--- src/rtl/arbitro_suma_productos_pkg.sv ---
// Shared types and widths for the round-robin sum-of-products arbiter.
package arbitro_suma_productos_pkg;

    typedef enum logic [1:0] {
        REPOSO,
        EVALUA,
        ENTREGA
    } estadoT;

    localparam int OPERANDO_W = 4;
    localparam int CONTADOR_W = 16;

endpackage

--- src/rtl/suma_productos_nucleo.sv ---
// Combinational 4-input sum-of-products evaluator: E[3]&E[2] | E[1]&E[0].
module suma_productos_nucleo
    import arbitro_suma_productos_pkg::*;
(
    input  logic [OPERANDO_W-1:0] Operando,
    output logic                  Valor
);

    assign Valor = (Operando[3] & Operando[2]) | (Operando[1] & Operando[0]);

endmodule

--- src/rtl/arbitro_suma_productos.sv ---
// Round-robin arbiter sharing one sum-of-products evaluator among requesters.
// Optional delivery statistics enabled by defining SUMA_PRODUCTOS_ESTADISTICAS_EN.
module arbitro_suma_productos
    import arbitro_suma_productos_pkg::*;
#(
    parameter int NUM_SOLICITANTES = 4,
    parameter int ID_W             = $clog2(NUM_SOLICITANTES)
) (
    input  logic                                  Reloj,
    input  logic                                  Reset_n,
    input  logic [NUM_SOLICITANTES-1:0]           Solicitud,
    input  logic [OPERANDO_W*NUM_SOLICITANTES-1:0] Entrada,
    output logic [NUM_SOLICITANTES-1:0]           Concesion,
    output logic                                  Resultado_Valido,
    input  logic                                  Resultado_Listo,
    output logic                                  Resultado,
    output logic [ID_W-1:0]                       Resultado_Id
`ifdef SUMA_PRODUCTOS_ESTADISTICAS_EN
    ,
    output logic [CONTADOR_W-1:0]                 Contador_Entregas,
    output logic [CONTADOR_W-1:0]                 Contador_Unos
`endif
);

    estadoT                estado, estadoSig;
    logic [ID_W-1:0]       ultimo, ganador, idCapturado;
    logic                  hayGanador, puedeConceder, concede;
    logic [OPERANDO_W-1:0] operando;
    logic                  evaluado;

    // Search starts just after the last winner and wraps around.
    always_comb begin
        int idx;
        idx        = 0;
        ganador    = '0;
        hayGanador = 1'b0;
        for (int k = 1; k <= NUM_SOLICITANTES; k++) begin
            idx = (int'(ultimo) + k) % NUM_SOLICITANTES;
            if (!hayGanador && Solicitud[ID_W'(idx)]) begin
                hayGanador = 1'b1;
                ganador    = ID_W'(idx);
            end
        end
    end

    assign puedeConceder = (estado == REPOSO) || (estado == ENTREGA && Resultado_Listo);
    assign concede       = puedeConceder && hayGanador;

    always_comb begin
        Concesion = '0;
        if (concede) Concesion[ganador] = 1'b1;
    end

    always_comb begin
        estadoSig = estado;
        case (estado)
            REPOSO:  if (concede) estadoSig = EVALUA;
            EVALUA:  estadoSig = ENTREGA;
            ENTREGA: if (Resultado_Listo) estadoSig = concede ? EVALUA : REPOSO;
            default: estadoSig = REPOSO;
        endcase
    end

    suma_productos_nucleo uNucleo (
        .Operando (operando),
        .Valor    (evaluado)
    );

    // Pointer starts at the last index so requester 0 wins first after reset.
    always_ff @(posedge Reloj or negedge Reset_n) begin
        if (!Reset_n) begin
            estado           <= REPOSO;
            ultimo           <= ID_W'(NUM_SOLICITANTES - 1);
            operando         <= '0;
            idCapturado      <= '0;
            Resultado        <= 1'b0;
            Resultado_Id     <= '0;
            Resultado_Valido <= 1'b0;
        end else begin
            estado <= estadoSig;
            if (concede) begin
                operando    <= Entrada[ganador*OPERANDO_W +: OPERANDO_W];
                idCapturado <= ganador;
                ultimo      <= ganador;
            end
            if (estado == EVALUA) begin
                Resultado        <= evaluado;
                Resultado_Id     <= idCapturado;
                Resultado_Valido <= 1'b1;
            end else if (estado == ENTREGA && Resultado_Listo) begin
                Resultado_Valido <= 1'b0;
            end
        end
    end

`ifdef SUMA_PRODUCTOS_ESTADISTICAS_EN
    always_ff @(posedge Reloj or negedge Reset_n) begin
        if (!Reset_n) begin
            Contador_Entregas <= '0;
            Contador_Unos     <= '0;
        end else if (Resultado_Valido && Resultado_Listo) begin
            Contador_Entregas <= Contador_Entregas + 1'b1;
            if (Resultado) Contador_Unos <= Contador_Unos + 1'b1;
        end
    end
`endif

endmodule

--- config.mk ---
export PLATFORM = ihp-sg13g2
export DESIGN_NAME = arbitro_suma_productos
export DESIGN_NICKNAME = d
export VERILOG_FILES = /design/src/rtl/arbitro_suma_productos_pkg.sv /design/src/rtl/suma_productos_nucleo.sv /design/src/rtl/arbitro_suma_productos.sv
export SDC_FILE = /design/constraint.sdc
export NUM_CORES = 1
export LEC_CHECK = 0
export BUFFER_PORTS_ARGS = -buffer_cell sg13g2_buf_2
export CORE_AREA = 20 20 83 86
export DETAILED_ROUTE_END_ITERATION = 16
export DIE_AREA = 0 0 103 106
export GPL_TIMING_DRIVEN = 0
export HOLD_SLACK_MARGIN = 0.12
export SYNTH_ARGS = -nofsm -noshare
export SYNTH_HDL_FRONTEND = slang
export SYNTH_SLANG_ARGS = --single-unit
export TNS_END_PERCENT = 20
--- constraint.sdc ---
create_clock -name Reloj -period 2.4 [get_ports Reloj]
set_input_delay 0 -clock Reloj [delete_from_list [all_inputs] [get_ports Reloj]]
set_output_delay 0 -clock Reloj [all_outputs]
set_load 0.01 [all_outputs]
==> results.json, run 1 <==
{
  "die_height_um": 106,
  "hold_violations": 0,
  "clock_tree.htree_level_count": 1,
  "final_core_utilization_pct": 44.6,
  "worst-r2r-setup-slack_ns": 1.03,
  "routed-wl-metal3_mm": 1.31,
  "total_power_uw": 928,
  "finalMaxSlewViolations": 0,
  "detail_route.drc_violations": 0,
  "insertedDiodeCount": 0,
  "leading_post_synthesis_cells_by_cell_area": "dfrbpq_1, mux4_1, mux2_1",
  "final_design_area_no_fill_um2": 1680,
  "instances_no_fill": 108,
  "cts_inserted_buffers": 3,
  "die_width_um": 103,
  "detailroute.via_count": 612,
  "antenna_found_initial": 0,
  "areaGrowthSynthToFinish_pct": 25.7,
  "tightest_slew_ns": 0.231,
  "grt.total_usage_pct": 3.71,
  "netlist.top_cell.by_area": "dfrbpq_1",
  "criticalPathCategory": "reg -> reg",
  "pins_over_their_fanout_limit": 0,
  "clock_tree.root_cell": "buf_2",
  "gp_routability_congestion": 0.598,
  "synth_xor_xnor_area_share_pct": 0,
  "syn_area_um2": 1340,
  "postSynthNetCount": 93,
  "synth_seq_cells": 14,
  "grt-ovfl-total": 0,
  "synth.top_cells.by_count": "dfrbpq_1, nand2_1, a21oi_1, nor2b_1",
  "drtAntennaViolNets": 0,
  "final.setup.worst_slack_ns": 1.03,
  "initialDrtViolationCount": 41,
  "ys.flop_type": "dfrbpq_1",
  "synth_warnings": 1,
  "endpoint_kind": "flip-flop",
  "main_combinational_cell_family_by_area_after_synthesis": "multiplexers",
  "rows": 16,
  "worst_slack_at_placement_ns": 1.04,
  "timing.critical_path.arrival_ns": 1.44,
  "syn-instance-count": 70,
  "syn_avg_cell_area_um2": 19.1,
  "synth-compound-area-share_pct": 11.1,
  "first_global_vias": 667,
  "vias_per_cell": 5.67,
  "period_minus_ws_final_ns": 1.37,
  "sink_count_of_the_clock_tree": 14,
  "p_leak_nw": 138,
  "worst_setup_path_start_kind": "flip-flop",
  "maximum_number_of_pins_on_one_net_before_global_route_repair": 9,
  "nNetsFinal": 133,
  "routed_wire_length_per_instance_um": 25.4,
  "power_share_of_the_clock_group_pct": 7.2,
  "nWellTaps": 0,
  "place.port_buffers": 30,
  "drtPass1Iterations": 4,
  "final_layout_size_suffix_gt1_share_pct": 32.4,
  "switchingPower_uw": 237,
  "ir_worst_vdd_mv": 2.57,
  "power_report.internal_total_uw": 692,
  "wl_metal4_um": 15,
  "setup_tns_ns": 0,
  "number_of_buffers_added_for_setup_after_cts": 0,
  "clkTransAtPathRegs_ns": 0.07,
  "final.setup_skew_ns": 0.000198,
  "worst_skew_pair.late_latency_ns": 0.17,
  "synth.most_common_cell": "dfrbpq_1",
  "start_util_pct": 35.5,
  "run_status": "complete, no violations",
  "final_min_period_over_clock_period_pct": 57.2,
  "place.detailed.instances": 104,
  "clock.fmax_ghz": 0.729,
  "wl_metal2_mm": 1.43,
  "share_of_synthesized_area_spent_on_multiplexers_pct": 18.2,
  "detailed_place.area_um2": 1640,
  "relSlewSlack_pct": 90.8,
  "fp.dieArea_um2": 10900,
  "power_switching_share_pct": 25.5,
  "hold_path.class": "in -> reg",
  "tritoncts": "built",
  "top_level_ports": 31,
  "power.share.combinational_pct": 37.1,
  "yosysTopAreaCellShare_pct": 51.2,
  "ys_types": 20,
  "fill_count": 238,
  "synth_sequential_area_ratio_pct": 51.2,
  "floorplan.core_area_um2": 3770,
  "max-cap-violations": 0,
  "power_density_nw_per_um2": 551,
  "grt_pass1_wl_mm": 4.38,
  "power.share.sequential_pct": 55.8,
  "hold_slack_ns": 0.167,
  "postRouteWirelength_mm": 2.75,
  "dpl.hpwl_mm": 2.32,
  "ctsLongestPathBuffers": 2,
  "report.final.setup_viol": 0,
  "rsz0062_at_grt": "false",
  "worst-path-max-fanout": 8,
  "worst-endpoint-required_ns": 2.46,
  "post_synth_and_or_nand_nor_area_fraction_pct": 15.6
}
-- area by class of cell --
cell class,instances,area (µm²),area share [%]
flip-flops and latches,14,686,40.7
plain buffers,3,30.8,1.83
repair buffers,35,318,18.9
inverters,4,21.8,1.29
multi-input cells,49,601,35.7
clock buffers,3,27.2,1.62
-- sequential cells by signal, summed over array words and instances (netlist names) --
name,cells
idCapturado,2
Resultado_Id,2
operando,4
ultimo,2
Resultado,1
estado,2
Resultado_Valido,1
-- path summary, 6_finish.rpt --
kind	cells past startpoint	start	end
max	7	ultimo[1]$_DFFE_PN1P_	operando[0]$_DFFE_PN0P_
min	3	Entrada[6]	operando[2]$_DFFE_PN0P_
max reg2reg	7	ultimo[1]$_DFFE_PN1P_	operando[0]$_DFFE_PN0P_
min reg2reg	2	Resultado$_DFFE_PN0P_	Resultado$_DFFE_PN0P_
max in group asynchronous	3	Reset_n	operando[0]$_DFFE_PN0P_
min in group asynchronous	2	Reset_n	Resultado_Id[0]$_DFFE_PN0P_
-- critical path, stage by stage (launching register included) --
cell      delay (ns)
dfrbpq_1        0.25
mux2_1          0.16
a22oi_1         0.06
o21ai_1         0.06
buf_4           0.12
buf_1           0.21
mux4_1          0.29
mux2_1          0.11
-- kinds of logic (layout without fill, tap and decap cells) --
| group | count (synthesis) | after routing |
|---|---|---|
| buf+inv | 7 | 45 |
| simple gates | 25 | 25 |
| compound gates | 15 | 15 |
| mux | 9 | 9 |
| flops | 14 | 14 |
-- per-layer routing --
| layer | global-route usage (%) | share of wire, % | up-vias |
|---|---|---|---|
| Metal1 | - | - | 339 |
| Metal2 | 9.43 | 52 | 269 |
| Metal3 | 5.92 | 48 | 4 |
| Metal4 | 0 | 0.55 | 0 |
| Metal5 | 0 | 0 | - |
-- power groups by stage --
stage	registers [mW]	logic [mW]	clock network, mW
2_1_floorplan	0.521	0.240	0
3_3_place_gp	0.523	0.326	0
3_5_place_dp	0.527	0.347	0
4_1_cts	0.520	0.349	0.0708
5_1_grt	0.530	0.381	0.0776
6_report	0.518	0.344	0.0665
-- repair_timing --
item | 4_1_cts | 5_1_grt
hold endpoints to repair | 2 | 0
hold buffers | 1 | 0
gates resized for setup | 0 | 0
-- layout by cell type, fill, tap and decap left out --
master         instances
or3_1                  1
inv_1                  4
nand2_1                8
dlygate4sd3_1          1
o21ai_1                5
a21oi_1                6
nor4_1                 1
mux4_1                 4
nand2b_1               2
nor3_1                 1
a21o_1                 1
and2_1                 1
a22oi_1                2
buf_2                 34
a221oi_1               1
mux2_1                 5
buf_1                  5
buf_4                  1
dfrbpq_1              14
nor2_1                 5
nor2b_1                6
Note: power is estimated with default switching activity, not from simulation.
==> run 2: changes to the inputs <==
==> constraint.sdc (replaced) <==
create_clock -name Reloj -period 1.4 [get_ports Reloj]
set_input_delay 0 -clock Reloj [delete_from_list [all_inputs] [get_ports Reloj]]
set_output_delay 0 -clock Reloj [all_outputs]
set_load 0.01 [all_outputs]
==> run 2 against run 1 <==
Net effect: cell count unchanged; non-clock buffer count unchanged; clock skew about the same; flip-flop and latch count unchanged; clock power increased by 71%; register-to-register slack got worse by 0.90 ns; cell area increased by 0.43%; die area unchanged; worst hold slack about the same; sequential power increased by 71%; count of clock-buffer cells in the layout unchanged.
==> results.json, run 2 (same netlist as run 1, synthesis figures left out) <==
{
  "final_min_period_over_clock_period_pct": 90.7,
  "critical_path.cell_chain": "mux2_1 -> a22oi_1 -> o21ai_1 -> buf_4 -> buf_2 -> mux4_1 -> mux2_1",
  "worst-path-max-fanout": 8,
  "power_density_nw_per_um2": 946,
  "hold_path_startpoint": "Entrada[6]",
  "dpl.hpwl_mm": 2.32,
  "cpMaxStageDelayCell": "mux4_1",
  "endpoint_kind": "flip-flop",
  "p_leak_nw": 138,
  "relSlewSlack_pct": 91.2,
  "grt_pass1_wl_mm": 4.38,
  "clock_tree.htree_level_count": 1,
  "drtPass1Iterations": 4,
  "r2r-end": "operando[0]$_DFFE_PN0P_",
  "timing.critical_path.arrival_ns": 1.33,
  "worst-endpoint-required_ns": 1.46,
  "worst-r2r-setup-slack_ns": 0.13,
  "antenna_found_initial": 0,
  "number_of_buffers_added_for_setup_after_cts": 0,
  "grt-ovfl-total": 0,
  "gp_routability_congestion": 0.598,
  "pins_over_their_fanout_limit": 0,
  "ctsLongestPathBuffers": 2,
  "path_common_cell": "mux2_1",
  "nNetsFinal": 133,
  "rsz0062_at_grt": "false",
  "worst_r2r_startpoint": "ultimo[1]$_DFFE_PN1P_",
  "mostFrequentLayoutCell": "buf_2",
  "run_status": "complete, no violations",
  "final.setup_skew_ns": 0.000198,
  "place.port_buffers": 30,
  "maximum_number_of_pins_on_one_net_before_global_route_repair": 9,
  "hold-path-cell-count": 3,
  "insertedDiodeCount": 0,
  "critical_path.top_delay_family": "multiplexers",
  "max-cap-violations": 0,
  "detailroute.via_count": 621,
  "routed_wire_length_per_instance_um": 25.5,
  "vias_per_cell": 5.75,
  "clkTransAtPathRegs_ns": 0.07,
  "start_util_pct": 35.5,
  "worst_skew_pair.late_latency_ns": 0.17,
  "tightest_slew_ns": 0.220,
  "final.setup.worst_slack_ns": 0.130,
  "grt.total_usage_pct": 3.71,
  "rows": 16,
  "clock.fmax_ghz": 0.787,
  "criticalPathCategory": "reg -> reg",
  "total_power_mw": 1.60,
  "period_minus_ws_final_ns": 1.27,
  "nWellTaps": 0,
  "hold_violations": 0,
  "tritoncts": "built",
  "number_of_flip_flops_in_the_largest_register": 4,
  "timing.hold.worst_endpoint": "operando[2]$_DFFE_PN0P_",
  "critical_path.max_stage_delay_ns": 0.26,
  "initialDrtViolationCount": 37,
  "cts_inserted_buffers": 3,
  "commonest_non_fill_non_tap_cells_in_the_layout": "buf_2, dfrbpq_1, nand2_1, nor2b_1, a21oi_1",
  "largest_register": "operando",
  "die_width_um": 103,
  "worstRegToRegCells": 7,
  "sink_count_of_the_clock_tree": 14,
  "setup_tns_ns": 0,
  "top_level_ports": 31,
  "hold_path.class": "in -> reg",
  "cp_num_buf_inv": 2,
  "clock_tree.root_cell": "buf_2",
  "postRouteWirelength_mm": 2.76,
  "fp.dieArea_um2": 10900,
  "worst_setup_path_start_kind": "flip-flop",
  "finalMaxSlewViolations": 0,
  "floorplan.core_area_um2": 3770,
  "detail_route.drc_violations": 0,
  "drtAntennaViolNets": 0,
  "ir_worst_vdd_mv": 4.39,
  "worst_slack_at_placement_ns": 0.0366,
  "areaGrowthSynthToFinish_pct": 26.3,
  "report.final.setup_viol": 0,
  "final_layout_size_suffix_gt1_share_pct": 35.2,
  "die_height_um": 106,
  "first_global_vias": 667
}
-- run 2: cell types whose count changed in the layout (fill, tap and decap cells not counted) --
| cell | change |
|---|---|
| buf_1 | -2 |
| buf_2 | +2 |
| nand2_1 | -1 |
| nand2_2 | +1 |
-- run 2: cell type report --
class,count,area [µm²]
clock buffer,3,27.2
inverter,4,21.8
buffer,3,32.7
sequential,14,686
timing repair buffer,35,319
multi-input combinational,49,604
fill,236,2080
-- run 2: worst reg2reg max path: cells and delay by family, from the launching register on --
family	cells	stage delay (ns)
AOI/OAI and AO/OA	2	0.12
muxes	3	0.53
buffers and inverters	2	0.27
DFF	1	0.24
-- run 2: worst max-delay path by stage --
stage / startpoint / endpoint / depth (start not counted)
final: ultimo[1]$_DFFE_PN1P_ / operando[0]$_DFFE_PN0P_ / 7
after global routing: estado[1]$_DFFE_PN0P_ / Concesion[3] / 8
after CTS: ultimo[1]$_DFFE_PN1P_ / operando[0]$_DFFE_PN0P_ / 7
after detailed placement: ultimo[1]$_DFFE_PN1P_ / operando[0]$_DFFE_PN0P_ / 7
after global placement: ultimo[1]$_DFFE_PN1P_ / operando[2]$_DFFE_PN0P_ / 6
after floorplan: ultimo[1]$_DFFE_PN1P_ / operando[0]$_DFFE_PN0P_ / 6
-- run 2: power breakdown --
part / switching, mW / internal (mW) / total [mW]
clock: 0.0709 / 0.0430 / 0.114
sequential: 0.0757 / 0.812 / 0.888
combinational: 0.262 / 0.336 / 0.598
-- run 2: per-stage QoR --
step           utilization, %  hold WS, ns  instances  instance area [µm²]
2_1_floorplan               -       0.0970         70                 1340
3_3_place_gp             42.7        0.217        100                 1610
3_5_place_dp             43.5        0.218        104                 1640
4_1_cts                  44.6        0.158        108                 1680
5_1_grt                  44.8        0.156        108                 1690
6_report                 44.8        0.167        108                 1690
-- run 2: timing repair --
action,in CTS,in global routing
hold buffers,1,0
resized for setup,0,3
setup endpoints to repair,0,5
hold endpoints to repair,2,0
-- run 2: routing by layer --
layer / GRT usage [%] / vias up / wire [µm]
Metal1: - / 339 / -
Metal3: 5.92 / 2 / 1320
Metal4: 0 / 0 / 7
Metal2: 9.43 / 280 / 1430
Metal5: 0 / - / 0
==> run 3: changes to the inputs <==
--- a/config.mk
+++ b/config.mk
@@ -9,7 +9,6 @@
 export CORE_AREA = 20 20 83 86
 export DETAILED_ROUTE_END_ITERATION = 16
 export DIE_AREA = 0 0 103 106
-export GPL_TIMING_DRIVEN = 0
 export HOLD_SLACK_MARGIN = 0.12
 export SYNTH_ARGS = -nofsm -noshare
 export SYNTH_HDL_FRONTEND = slang
==> run 3 against run 2 <==
Net effect: utilization down 0.096 points; sequential power about the same; non-clock buffer count unchanged; register-to-register slack better by 0.14 ns; cell count unchanged; clock skew up 0.0046 ns; clock power about the same; critical path type is now reg -> out.
==> results.json, run 3 (same netlist as run 1, synthesis figures left out) <==
{
  "run_status": "complete, no violations",
  "final_layout_size_suffix_gt1_share_pct": 32.4,
  "ir_worst_vdd_mv": 5.13,
  "cts_inserted_buffers": 3,
  "ctsLongestPathBuffers": 2,
  "worst_setup_path_start_kind": "flip-flop",
  "floorplan.core_area_um2": 3770,
  "drtAntennaViolNets": 0,
  "initialDrtViolationCount": 11,
  "drtPass1Iterations": 2,
  "rows": 16,
  "path_common_cell": "nor2b_1",
  "tightest_slew_ns": 0.173,
  "worst_slack_at_placement_ns": 0.256,
  "fill_count": 237,
  "tritoncts": "built",
  "critical_path.max_stage_delay_ns": 0.24,
  "grt.total_usage_pct": 3.52,
  "final.setup.worst_slack_ns": 0.197,
  "dpl.hpwl_mm": 2.18,
  "nNetsFinal": 133,
  "grt_pass1_wl_mm": 4.23,
  "worst-path-max-fanout": 8,
  "crit_cells": 7,
  "place.port_buffers": 30,
  "detailroute.via_count": 622,
  "largest_register": "operando",
  "final.setup_skew_ns": 0.00480,
  "number_of_buffers_added_for_setup_after_cts": 0,
  "sink_count_of_the_clock_tree": 14,
  "critical_path.cell_chain": "nor2b_1 -> a21oi_1 -> a221oi_1 -> buf_1 -> nand2_1 -> nor2b_1 -> buf_2",
  "die_width_um": 103,
  "clock.fmax_ghz": 0.831,
  "power_density_nw_per_um2": 927,
  "clkTransAtPathRegs_ns": 0.07,
  "worst_skew_pair.late_latency_ns": 0.17,
  "insertedDiodeCount": 0,
  "r2r-end": "operando[2]$_DFFE_PN0P_",
  "pins_over_their_fanout_limit": 0,
  "crit_end": "Concesion[3]",
  "hold_violations": 0,
  "critical_path.top_delay_family": "simple AND/OR/NAND/NOR gates",
  "top_level_ports": 31,
  "endpoint_kind": "primary output",
  "period_minus_ws_final_ns": 1.20,
  "finalMaxSlewViolations": 0,
  "die_height_um": 106,
  "clock_tree.htree_level_count": 1,
  "timing.critical_path.arrival_ns": 1.20,
  "areaGrowthSynthToFinish_pct": 26.0,
  "antenna_found_initial": 0,
  "final_min_period_over_clock_period_pct": 85.9,
  "cpMaxStageDelayCell": "dfrbpq_2",
  "routed_wire_length_per_instance_um": 23.9,
  "commonest_non_fill_non_tap_cells_in_the_layout": "buf_2, dfrbpq_1, nand2_1, nor2b_1, a21oi_1",
  "nWellTaps": 0,
  "gp_routability_congestion": 0.597,
  "p_leak_nw": 139,
  "start_util_pct": 35.5,
  "first_global_vias": 707,
  "relSlewSlack_pct": 93.1,
  "worst-r2r-setup-slack_ns": 0.27,
  "cp_num_buf_inv": 2,
  "worstRegToRegCells": 6,
  "rsz0062_at_grt": "false",
  "detail_route.drc_violations": 0,
  "report.final.setup_viol": 0,
  "worst_r2r_startpoint": "ultimo[1]$_DFFE_PN1P_",
  "worst_setup_startpoint": "ultimo[1]$_DFFE_PN1P_",
  "setup_tns_ns": 0,
  "mostFrequentLayoutCell": "buf_2",
  "number_of_flip_flops_in_the_largest_register": 4,
  "hold_path.class": "in -> reg",
  "worst-endpoint-required_ns": 1.40,
  "grt-ovfl-total": 0,
  "maximum_number_of_pins_on_one_net_before_global_route_repair": 9,
  "vias_per_cell": 5.76,
  "criticalPathCategory": "reg -> out",
  "total_power_mw": 1.56,
  "fp.dieArea_um2": 10900,
  "max-cap-violations": 0,
  "final_core_utilization_pct": 44.7,
  "postRouteWirelength_mm": 2.58,
  "clock_tree.root_cell": "buf_2"
}
==> run 3: cell types whose count changed in the layout (fill, tap and decap cells not counted) <==
cell           previous run  this run
dfrbpq_2                  0         1
nand2_1                   7         8
dfrbpq_1                 14        13
buf_2                    36        34
buf_1                     3         5
buf_4                     1         0
nand2_2                   1         0
dlygate4sd3_1             1         2
==> run 3: worst min-delay path by stage <==
stage / start / to / slack, ns / cells past startpoint
after floorplan: Reset_n / Resultado$_DFFE_PN0P_ / 0.1 / 0
after global placement: Reset_n / Resultado_Valido$_DFFE_PN0P_ / 0.22 / 1
final: Entrada[5] / operando[1]$_DFFE_PN0P_ / 0.17 / 3
after detailed placement: Reset_n / Resultado_Valido$_DFFE_PN0P_ / 0.22 / 1
after CTS: Entrada[5] / operando[1]$_DFFE_PN0P_ / 0.17 / 3
after global routing: Entrada[5] / operando[1]$_DFFE_PN0P_ / 0.17 / 3
==> run 3: where the power goes <==
part           switching [mW]  internal [mW]
sequential             0.0769          0.815
combinational           0.241          0.320
clock                  0.0693         0.0430
==> run 3: layout make-up <==
type                    instances  area, µm²  share of cell area [%]
inverters                       4       21.8                    1.29
flip-flops and latches         14        688                    40.8
multi-input cells              49        601                    35.6
clock buffers                   3       27.2                    1.61
repair buffers                 38        350                    20.8
==> run 3: repair_timing <==
item | in CTS | in global routing
hold buffers | 2 | 0
hold endpoints to repair | 6 | 0
endpoints found under the setup margin | 0 | 1
gates resized for setup | 0 | 1
==> run 3: tightest hold or removal path: stages <==
cell	delay [ns]
buf_2	0.05
mux4_1	0.14
mux2_1	0.08
==> run 3: per-stage QoR <==
step	cells	hold slack [ns]	area, µm²
2_1_floorplan	70	0.0970	1340
3_3_place_gp	103	0.218	1630
3_5_place_dp	103	0.215	1630
4_1_cts	108	0.166	1690
5_1_grt	108	0.166	1690
6_report	108	0.173	1690
==> run 3: layer usage <==
metal / wire (µm) / part of all wire, % / GRT usage [%] / vias up
Metal5: 0 / 0 / 0 / -
Metal4: 0 / 0 / 0 / 0
Metal3: 1400 / 54 / 6.52 / 0
Metal2: 1180 / 46 / 7.68 / 283
Metal1: - / - / - / 339
